===== config.mk =====
export PLATFORM = asap7
export DESIGN_NAME = fetch_buffer
export DESIGN_NICKNAME = d
export VERILOG_FILES = /design/src/rtl/fetch_buffer.sv
export SDC_FILE = /design/constraint.sdc
export NUM_CORES = 1
export LEC_CHECK = 0
export ABC_AREA = 1
export BUFFER_PORTS_ARGS = -buffer_cell BUFx2_ASAP7_75t_R
export CAP_MARGIN = 20
export CORE_ASPECT_RATIO = 1.1
export CORE_MARGIN = 2
export CORE_UTILIZATION = 29
export CORNER = TC
export CTS_BUF_LIST = BUFx16f_ASAP7_75t_R
export CTS_CLUSTER_DIAMETER = 10
export DETAILED_ROUTE_END_ITERATION = 10
export MAX_ROUTING_LAYER = M5
export SYNTH_ARGS = -nofsm -noshare
export SYNTH_HDL_FRONTEND = slang
export SYNTH_SLANG_ARGS = --single-unit

===== constraint.sdc =====
# times in ps, capacitances in fF
create_clock -name clk -period 360 [get_ports clk]
set_clock_uncertainty 10 [all_clocks]
set_input_delay 0 -clock clk [delete_from_list [all_inputs] [get_ports clk]]
set_output_delay 0 -clock clk [all_outputs]
set_load 5 [all_outputs]

===== src/rtl/fetch_buffer.sv =====
// Pairs each accepted fetch PC with the next-cycle memory word and queues {pc, instr} for decode.
// Fetch-to-decode latency is two cycles; stall_out holds the PC while queued plus in-flight fetches fill DEPTH.
module fetch_buffer #(
   parameter int PC_WIDTH    = 32,
   parameter int INSTR_WIDTH = 32,
   parameter int DEPTH       = 4
) (
   input  logic                   clk,
   input  logic                   rst_n,
   input  logic [PC_WIDTH-1:0]    pc_in,
   input  logic                   pc_in_valid,
   input  logic [INSTR_WIDTH-1:0] instr_in,
   input  logic                   flush,
   output logic                   stall_out,
   output logic                   dec_valid,
   input  logic                   dec_ready,
   output logic [PC_WIDTH-1:0]    dec_pc,
   output logic [INSTR_WIDTH-1:0] dec_instr
);
   localparam int AW = $clog2(DEPTH);
   localparam int CW = $clog2(DEPTH + 1);

   typedef struct packed {
      logic [PC_WIDTH-1:0]    pc;
      logic [INSTR_WIDTH-1:0] instr;
   } entry_t;

   entry_t              r_mem [DEPTH];
   logic [AW-1:0]       r_wptr;
   logic [AW-1:0]       r_rptr;
   logic [CW-1:0]       r_count;
   logic                r_inflight;
   logic [PC_WIDTH-1:0] r_pend_pc;

   logic                w_acc;
   logic                w_wr;
   logic                w_deq;
   logic [CW:0]         w_occ;
   entry_t              w_head;

   // The in-flight fetch already owns a slot, so it counts toward occupancy.
   assign w_occ     = {1'b0, r_count} + {{CW{1'b0}}, r_inflight};
   assign stall_out = ~flush & (w_occ >= (CW + 1)'(DEPTH));
   assign dec_valid = (r_count != '0) & ~flush;

   assign w_acc  = pc_in_valid & ~stall_out & ~flush;
   assign w_wr   = r_inflight & ~flush;
   assign w_deq  = dec_valid & dec_ready;
   assign w_head = r_mem[r_rptr];

   assign dec_pc    = dec_valid ? w_head.pc    : '0;
   assign dec_instr = dec_valid ? w_head.instr : '0;

   always_ff @(posedge clk) begin
      if (!rst_n) begin
         r_wptr     <= '0;
         r_rptr     <= '0;
         r_count    <= '0;
         r_inflight <= 1'b0;
         r_pend_pc  <= '0;
      end else if (flush) begin
         r_wptr     <= '0;
         r_rptr     <= '0;
         r_count    <= '0;
         r_inflight <= 1'b0;
      end else begin
         r_inflight <= w_acc;
         if (w_acc) begin
            r_pend_pc <= pc_in;
         end
         if (w_wr) begin
            r_wptr <= r_wptr + AW'(1);
         end
         if (w_deq) begin
            r_rptr <= r_rptr + AW'(1);
         end
         r_count <= r_count + CW'(w_wr) - CW'(w_deq);
      end
   end

   always_ff @(posedge clk) begin
      if (rst_n && w_wr) begin
         r_mem[r_wptr] <= '{pc: r_pend_pc, instr: instr_in};
      end
   end

   a_no_overflow : assert property (@(posedge clk) disable iff (!rst_n)
      !(w_wr && r_count == CW'(DEPTH)));

endmodule

==> flow_summary.ini, run 1 <==
[synth]
synth_comb_area_leader = compound AO/OA/AOI/OAI gates
avgSynthCellArea_um2 = 0.142
synth.distinct_cells = 25
async_reset_ff_share_pct = 0
synth_xor_xnor_area_share_pct = 0.159
ys_warn_count = 1
synthDominantCellAreaShare_pct = 43.0
synth_compound_area_share_pct = 33.9
yosysTopAreaCell = DFFHQNx1
synth_seq_cells = 298
synthTopCellsByArea = DFFHQNx1 (43%), OAI21x1 (15%), AO21x1 (11%)
synthAdderAreaFrac_pct = 0.101
synthTopCellsByCount = DFFHQNx1 (298), OAI21x1 (259), AO21x1 (256), NAND2x1 (249), AOI21x1 (102)
yosys.area_share.simple_pct = 12.8
synth.net_count = 1495
synth_ff_type = DFFHQNx1
seq_area_frac_synth_pct = 43.0
synth.cell_area_um2 = 202
synth.most_common_cell = DFFHQNx1
syn_inst = 1425

[place]
dpl-instance-area_um2 = 207
dpl.cell_count = 1730
gp_congestion = 0.551
dp_hpwl_um = 2780
numPortBuffers = 134

[drt]
routedWlPerCell_um = 2.10
routed-wl-m3_um = 2210
vias_per_cell = 6.52
num_vias = 13753
initialDrtViolationCount = 266
top_layer = M5
ant_nets = 0
wl_m2_um = 1800
routed_wl_um = 4420
drcViolationCount = 0
dr_wl_m4_um = 304
firstDrtPassIters = 3

[critical_path]
worstReg2RegEnd = r_mem[1][0]
path_class = reg -> out
rrSetupSlack_ps = 31
cp_cell_sequence = INVx5 > BUFx10 > AO21x1 > AO21x1 > AOI21x1 > BUFx2
worstPathRequired_ps = 350
cpMostUsedCell = AO21x1
r2r_start = r_inflight
reg2reg_depth = 8
startpoint_type = flip-flop
critPathSlowestCell = DFFHQNx3
critPathTopFamily = buffers and inverters
critPathMaxFanout = 46
cp-end-kind = output pin
cp_slowest_stage_delay_ps = 75
arrival_ps = 340
critPathBufInv = 3

[floorplan]
die_w_um = 29.2
initial_utilization_pct = 29.5
ios = 135
core_um2 = 685
die_h_um = 31.7
num_rows = 101
fp.dieArea_um2 = 924

[pwr]
ir_drop_mv = 3.84
finalPower_mw = 2.39
leakagePower_nw = 237
pwr_density_cell_nw_per_um2 = 9830

[final_layout]
antenna_cells = 0
design_area_um2 = 243
drive_gt1_share_pct = 33.0
synthToLayoutAreaGrowth_pct = 20.3
final_nets = 1911
final_cells = 2110
post-route-util_pct = 35.5

[clocking]
cts_root_buffer = BUFx16f
cts.clk_slew.worst_paths_ps = 17
htreeDepth = 1
clock_latency_ps = 76
cts_tree = done
cts_buffers = 22
clock_sinks = 298
clockBufferDepth = 3

[outcome]
outcome = completed

[global_routing]
grt.total_usage_pct = 7.39
grt_max_degree = 129
grt_pass1_vias = 13452
grt_overflow = 0
grt_pass1_wl_um = 6920

[timing]
hold_violations = 0
max_freq_mhz = 2850
slew_headroom_pct = 52.7
period_needed_ps = 350
worst_slew_pin_slew_ps = 151
fin_tns_setup_ps = 0
fin_crit_sh_pct = 97.4
finalMaxSlewViolations = 0
finalSetupViolCount = 0
rsz0062_at_grt = yes

[hold_path]
holdPathStages = 5
hold_start = flush
hold_class = in -> reg
whs_endpoint = r_wptr[1]

[job]
cap_violations = 0
state kept, by name (all words and copies together) (netlist names), named ones only:
name and cells:
r_mem 256, r_pend_pc 32, r_count 3, r_rptr 2, r_wptr 2, r_inflight 1
what timing repair did:
action,CTS,global route
endpoints found under the setup margin,37,49
hold endpoints to repair,172,0
hold buffers,338,0
setup buffers,2,0
gates resized for setup,1,6
power breakdown:
| part | switching [mW] | total (mW) | internal [mW] | leakage (nW) |
|---|---|---|---|---|
| clock | 0.436 | 0.932 | 0.496 | 15.0 |
| combinational | 0.131 | 0.303 | 0.172 | 157 |
| sequential | 0.0507 | 1.15 | 1.10 | 65.1 |
| total | 0.618 | 2.39 | 1.77 | 237 |
per-layer routing:
metal	vias to the layer above	GRT usage, %
M6	0	-
M7	-	-
M5	0	1.09
M1	5592	-
M2	7603	12.9
M3	471	12.1
M4	87	1.39
placed cells by master, fill, tap and decap left out, drive strengths merged:
| master | count |
|---|---|
| AOI21 | 102 |
| NOR3 | 2 |
| NAND2 | 259 |
| INV | 85 |
| NOR2 | 9 |
| CKINVDC | 6 |
| OR3 | 1 |
| XOR2 | 2 |
| OAI21 | 259 |
| AND2 | 4 |
| AND3 | 4 |
| OA211 | 1 |
| BUF | 531 |
| FA | 1 |
| OA21 | 37 |
| AO21 | 256 |
| DFFHQN | 298 |
worst max path at each step:
| stage | slack (ps) | cells after the start | endpoint |
|---|---|---|---|
| after floorplan | 87 | 6 | r_count[1] |
| after global placement | 66 | 6 | r_mem[3][1] |
| after detailed placement | 61 | 6 | r_count[1] |
| after CTS | 1 | 6 | dec_instr[5] |
| after global routing | -5 | 6 | dec_instr[3] |
| final | 10 | 6 | dec_instr[5] |
worst reg2reg max path, stage by stage (launching register included):
cell,delay (ps)
DFFHQNx1,71
NOR2x2,20
AND2x4,25
AND3x4,60
BUFx6f,52
NAND2x1,26
BUFx2,23
OAI21x1,7
BUFx2,21
layout make-up:
cell class              count  area (µm²)
inverters                  75        3.44
clock buffers              24        7.70
flip-flops and latches    298        86.9
multi-input cells         937        94.8
repair buffers            507        39.6
clock inverters            16        3.11
fillers                  3112         442
well taps                 253        7.38
per-stage QoR:
stage	hold WS [ps]	setup WS [ps]
floorplan	-5.40	86.9
global placement	24.0	66.3
detailed placement	24.6	61.4
CTS	3.63	1.43
global route	8.32	-4.58
finish	12.2	9.54
cell families (layout without fill, tap and decap cells):
group / Yosys count / count (layout)
AOI/OAI and AO/OA: 655 / 655
xor gates and xnor gates: 2 / 2
adders and majority gates: 1 / 1
buffers and inverters: 190 / 622
DFF: 298 / 298
and+or+nand+nor: 279 / 279
(Power assumes the default switching activity.)
==> inputs of run 2 (changes only) <==
Settings changed: CORE_UTILIZATION 29 to 32.
==> flow_summary.ini, run 2 (synthesized netlist as in run 1, its figures left out) <==
[place]
gp_congestion = 0.559
dpl-instance-area_um2 = 205
numPortBuffers = 134
dp_hpwl_um = 2750

[global_routing]
grt_pass1_wl_um = 6830
grt_overflow = 0
grt_pass1_vias = 13131
grt_max_degree = 129
grt.total_usage_pct = 7.92

[final_layout]
final_cell_mix = BUFx2 (469), DFFHQNx1 (296), OAI21x1 (259)
drive_gt1_share_pct = 32.9
synthToLayoutAreaGrowth_pct = 18.8
design_area_um2 = 240
regMostFlops = r_mem
largestRegisters = r_mem: 256 flops, r_pend_pc: 32 flops, r_count: 3 flops
final_nets = 1915
antenna_cells = 0
largest_register_ffs = 256
final_common_cell = BUFx2

[critical_path]
startpoint_type = flip-flop
worstPathRequired_ps = 350
arrival_ps = 336
cp-end-kind = output pin
path_class = reg -> out
critPathMaxFanout = 128

[drt]
initialDrtViolationCount = 214
drcViolationCount = 0
routed-wl-m3_um = 2100
num_vias = 13582
top_layer = M5
routed_wl_um = 4340
wl_m2_um = 1840
vias_per_cell = 6.62
firstDrtPassIters = 3
routedWlPerCell_um = 2.12
ant_nets = 0
dr_wl_m4_um = 281

[floorplan]
die_h_um = 30.3
ios = 135
initial_utilization_pct = 32.6
fp.dieArea_um2 = 848
die_w_um = 28.0
core_um2 = 619
num_rows = 96

[clocking]
clock_latency_ps = 74
cts_buffers = 20
htreeDepth = 1
clockBufferDepth = 3
cts.clk_slew.worst_paths_ps = 16
cts_root_buffer = BUFx16f
clock_sinks = 298
cts_tree = done

[timing]
finalMaxSlewViolations = 0
max_freq_mhz = 2890
finalSetupViolCount = 0
fin_crit_sh_pct = 96.0
hold_violations = 0
fin_tns_setup_ps = 0
worst_slew_pin_slew_ps = 151
rsz0062_at_grt = no
slew_headroom_pct = 53.0
period_needed_ps = 346

[outcome]
outcome = completed

[pwr]
pwr_density_cell_nw_per_um2 = 9530
leakagePower_nw = 236
ir_drop_mv = 3.80

[job]
cap_violations = 0

[hold_path]
hold_class = in -> reg
==> run 2: per-layer routing <==
metal | GRT usage (%) | vias up
M4 | 1.47 | 106
M7 | - | -
M5 | 1.25 | 0
M3 | 12.5 | 442
M6 | - | 0
M2 | 14.3 | 7436
M1 | - | 5598
==> run 2: layout make-up <==
cell class                      instances  area, µm²
Inverter                               75       3.66
Fill cell                            2958        379
Clock inverter                         13       1.59
Timing Repair inverter                  1     0.0583
Sequential cell                       298       86.9
Timing Repair Buffer                  512       39.9
Multi-Input combinational cell        937       94.8
Clock buffer                           23       7.38
Tap cell                              192       5.60
==> run 2: worst max-delay path: stages (launching register included) <==
cell and delay (ps):
DFFHQNx3 85, BUFx12f 50, AO21x1 37, AO21x1 25, AOI21x1 17, BUFx2 33
==> run 2: final timing paths <==
| path | from | end | slack (ps) | cells past startpoint |
|---|---|---|---|---|
| hold / removal | instr_in[10] | r_mem[2][10] | 5 | 6 |
| setup reg to reg | r_inflight | r_mem[3][28] | 27 | 8 |
| setup / recovery | flip-flop | dec_pc[30] | 14 | 5 |
| hold reg to reg | r_mem[3][9] | r_mem[3][9] | 41 | 1 |
==> run 2: timing repair <==
item,4_1_cts,5_1_grt
gates resized for setup,4,12
endpoints found under the setup margin,64,24
hold buffers,335,0
cloned,1,2
setup buffers,3,4
hold endpoints to repair,176,0
==> run 2: power breakdown <==
group	internal, mW	switching [mW]	leakage [nW]
Sequential	1.10	0.0513	65.1
Clock	0.453	0.376	12.8
Combinational	0.174	0.130	158
Total	1.73	0.557	236
==> run 2: metrics by stage <==
stage | worst slack, ps | hold WS, ps | util [%] | total power [mW] | instances
6_report | 14.2 | 4.64 | 38.8 | 2.29 | 2051
5_1_grt | 1.44 | 3.60 | 38.8 | 2.35 | 2051
4_1_cts | 0.884 | 0.0174 | 38.6 | 2.30 | 2045
3_5_place_dp | 63.9 | 24.8 | 33.1 | 1.42 | 1670
3_3_place_gp | 66.7 | 24.6 | 33.1 | 1.42 | 1670
2_1_floorplan | 86.9 | -5.40 | - | 1.38 | 1425
==> inputs of run 3 (changes only) <==
Settings changed: PLACE_DENSITY set to 0.51.
==> flow_summary.ini, run 3 (synthesized netlist as in run 1, its figures left out) <==
[outcome]
outcome = completed

[clocking]
cts_tree = done
clock_latency_ps = 75
htreeDepth = 1
cts.clk_slew.worst_paths_ps = 16
clockBufferDepth = 3
cts_root_buffer = BUFx16f
clock_sinks = 298
cts_buffers = 20

[final_layout]
antenna_cells = 0
seqCellArea_um2 = 87.0
drive_gt1_share_pct = 33.0
final_cell_mix = BUFx2 (473), DFFHQNx1 (295), OAI21x1 (259)
largestRegisters = r_mem: 256 flops, r_pend_pc: 32 flops, r_count: 3 flops
synthToLayoutAreaGrowth_pct = 18.6
final_cells = 2051
final_common_cell = BUFx2
largest_register_ffs = 256
fillers = 3084
final_nets = 1916
regMostFlops = r_mem
multi_input_area_um2 = 94.8

[place]
dpl.cell_count = 1675
numPortBuffers = 134
dp_hpwl_um = 2850
gp_congestion = 0.574

[floorplan]
die_h_um = 30.3
core_um2 = 619
ios = 135
initial_utilization_pct = 32.6
fp.dieArea_um2 = 848
die_w_um = 28.0
num_rows = 96

[drt]
num_vias = 13620
ant_nets = 0
drcViolationCount = 0
routed_wl_um = 4410
initialDrtViolationCount = 208
firstDrtPassIters = 3
vias_per_cell = 6.64
routedWlPerCell_um = 2.15

[pwr]
pwr-share-comb_pct = 13.2
seq_power_share_pct = 50.1
internal_power_mw = 1.73
p_sw_mw = 0.567
ir_drop_mv = 3.78
clock_power_share_pct = 36.6
finalPower_mw = 2.30
pwr_density_cell_nw_per_um2 = 9610
leakagePower_nw = 236
swShare_pct = 24.6

[timing]
finalMaxSlewViolations = 0
hold_violations = 0
period_needed_ps = 343
max_freq_mhz = 2910
rsz0062_at_grt = no
worst_slew_pin_slew_ps = 125
finalSetupViolCount = 0
fin_tns_setup_ps = 0
slew_headroom_pct = 61.0
hold_ws_ps = 13.3
fin_crit_sh_pct = 95.4

[critical_path]
cp-end-kind = output pin
critPathMaxFanout = 36
worstPathRequired_ps = 350
cp_slowest_stage_delay_ps = 74
cp_cell_sequence = INVx5 > BUFx6f > AO21x1 > AO21x1 > AOI21x1 > BUFx2
critPathSlowestCell = DFFHQNx3
rrSetupSlack_ps = 24
arrival_ps = 333
path_class = reg -> out
cpMostUsedCell = AO21x1
startpoint_type = flip-flop
reg2reg_depth = 8

[hold_path]
holdPathStages = 8
hold_class = in -> reg

[global_routing]
grt_pass1_vias = 13282
grt_max_degree = 129
grt.total_usage_pct = 8.11
grt_overflow = 0
grt_pass1_wl_um = 6960

[job]
cap_violations = 0
run 3: cell count changes in the layout (fill, tap and decap cells not counted), moves of 2 or more:
cell,change
BUFx12f,-2
INVx1,-2
BUFx4f,-2
INVx6,+2
INVx2,-2
BUFx2,+4
CKINVDCx5p33,-2
run 3: final cells by class:
cell class / instances / area share [%]
clock buffer: 23 / 3.08
clock inverter: 12 / 0.609
inverter: 75 / 1.43
multi-input combinational: 937 / 39.6
sequential: 298 / 36.3
tap: 192 / 2.34
timing repair buffer: 514 / 16.7
run 3: final timing paths:
check	startpoint	to
worst max-delay path	flip-flop	dec_pc[30]
worst min-delay path	pc_in[19]	r_pend_pc[19]
worst max register to register	r_inflight	r_mem[2][28]
worst min register to register	r_mem[3][62]	r_mem[3][62]
run 3: critical path: cells and delay by family, from the launching register on:
kind / cells / cell delay [ps]
DFF: 1 / 74
buffers and inverters: 3 / 106
AOI/OAI and AO/OA: 3 / 70
run 3: stage by stage:
| stage | instance area, µm² | setup WS [ps] | util [%] |
|---|---|---|---|
| CTS | 239 | 2.23 | 38.7 |
| floorplan | 202 | 86.9 | - |
| finish | 239 | 16.6 | 38.7 |
| global placement | 205 | 69.0 | 33.2 |
| global route | 239 | 1.01 | 38.7 |
| detailed placement | 205 | 65.8 | 33.2 |
run 3: what timing repair did:
item,4_1_cts,5_1_grt
resized for setup,4,10
hold endpoints to repair,172,0
setup buffers,2,0
gates cloned,0,0
setup endpoints to repair,64,53
hold buffers,339,0
run 3: power groups by stage:
stage / clock (mW) / sequential, mW / combinational [mW]
after floorplan: 0 / 1.18 / 0.205
after global placement: 0 / 1.18 / 0.237
after detailed placement: 0 / 1.19 / 0.239
after CTS: 0.862 / 1.15 / 0.306
after global routing: 0.890 / 1.16 / 0.322
final: 0.843 / 1.15 / 0.304
run 3: routing by layer:
metal | GRT usage [%] | up-vias | wire (µm)
M3 | 12.8 | 353 | 2130
M1 | - | 5599 | -
M7 | - | - | 0
M6 | - | 0 | 0
M5 | 1.33 | 0 | 129
M4 | 1.31 | 101 | 215
M2 | 14.7 | 7567 | 1930
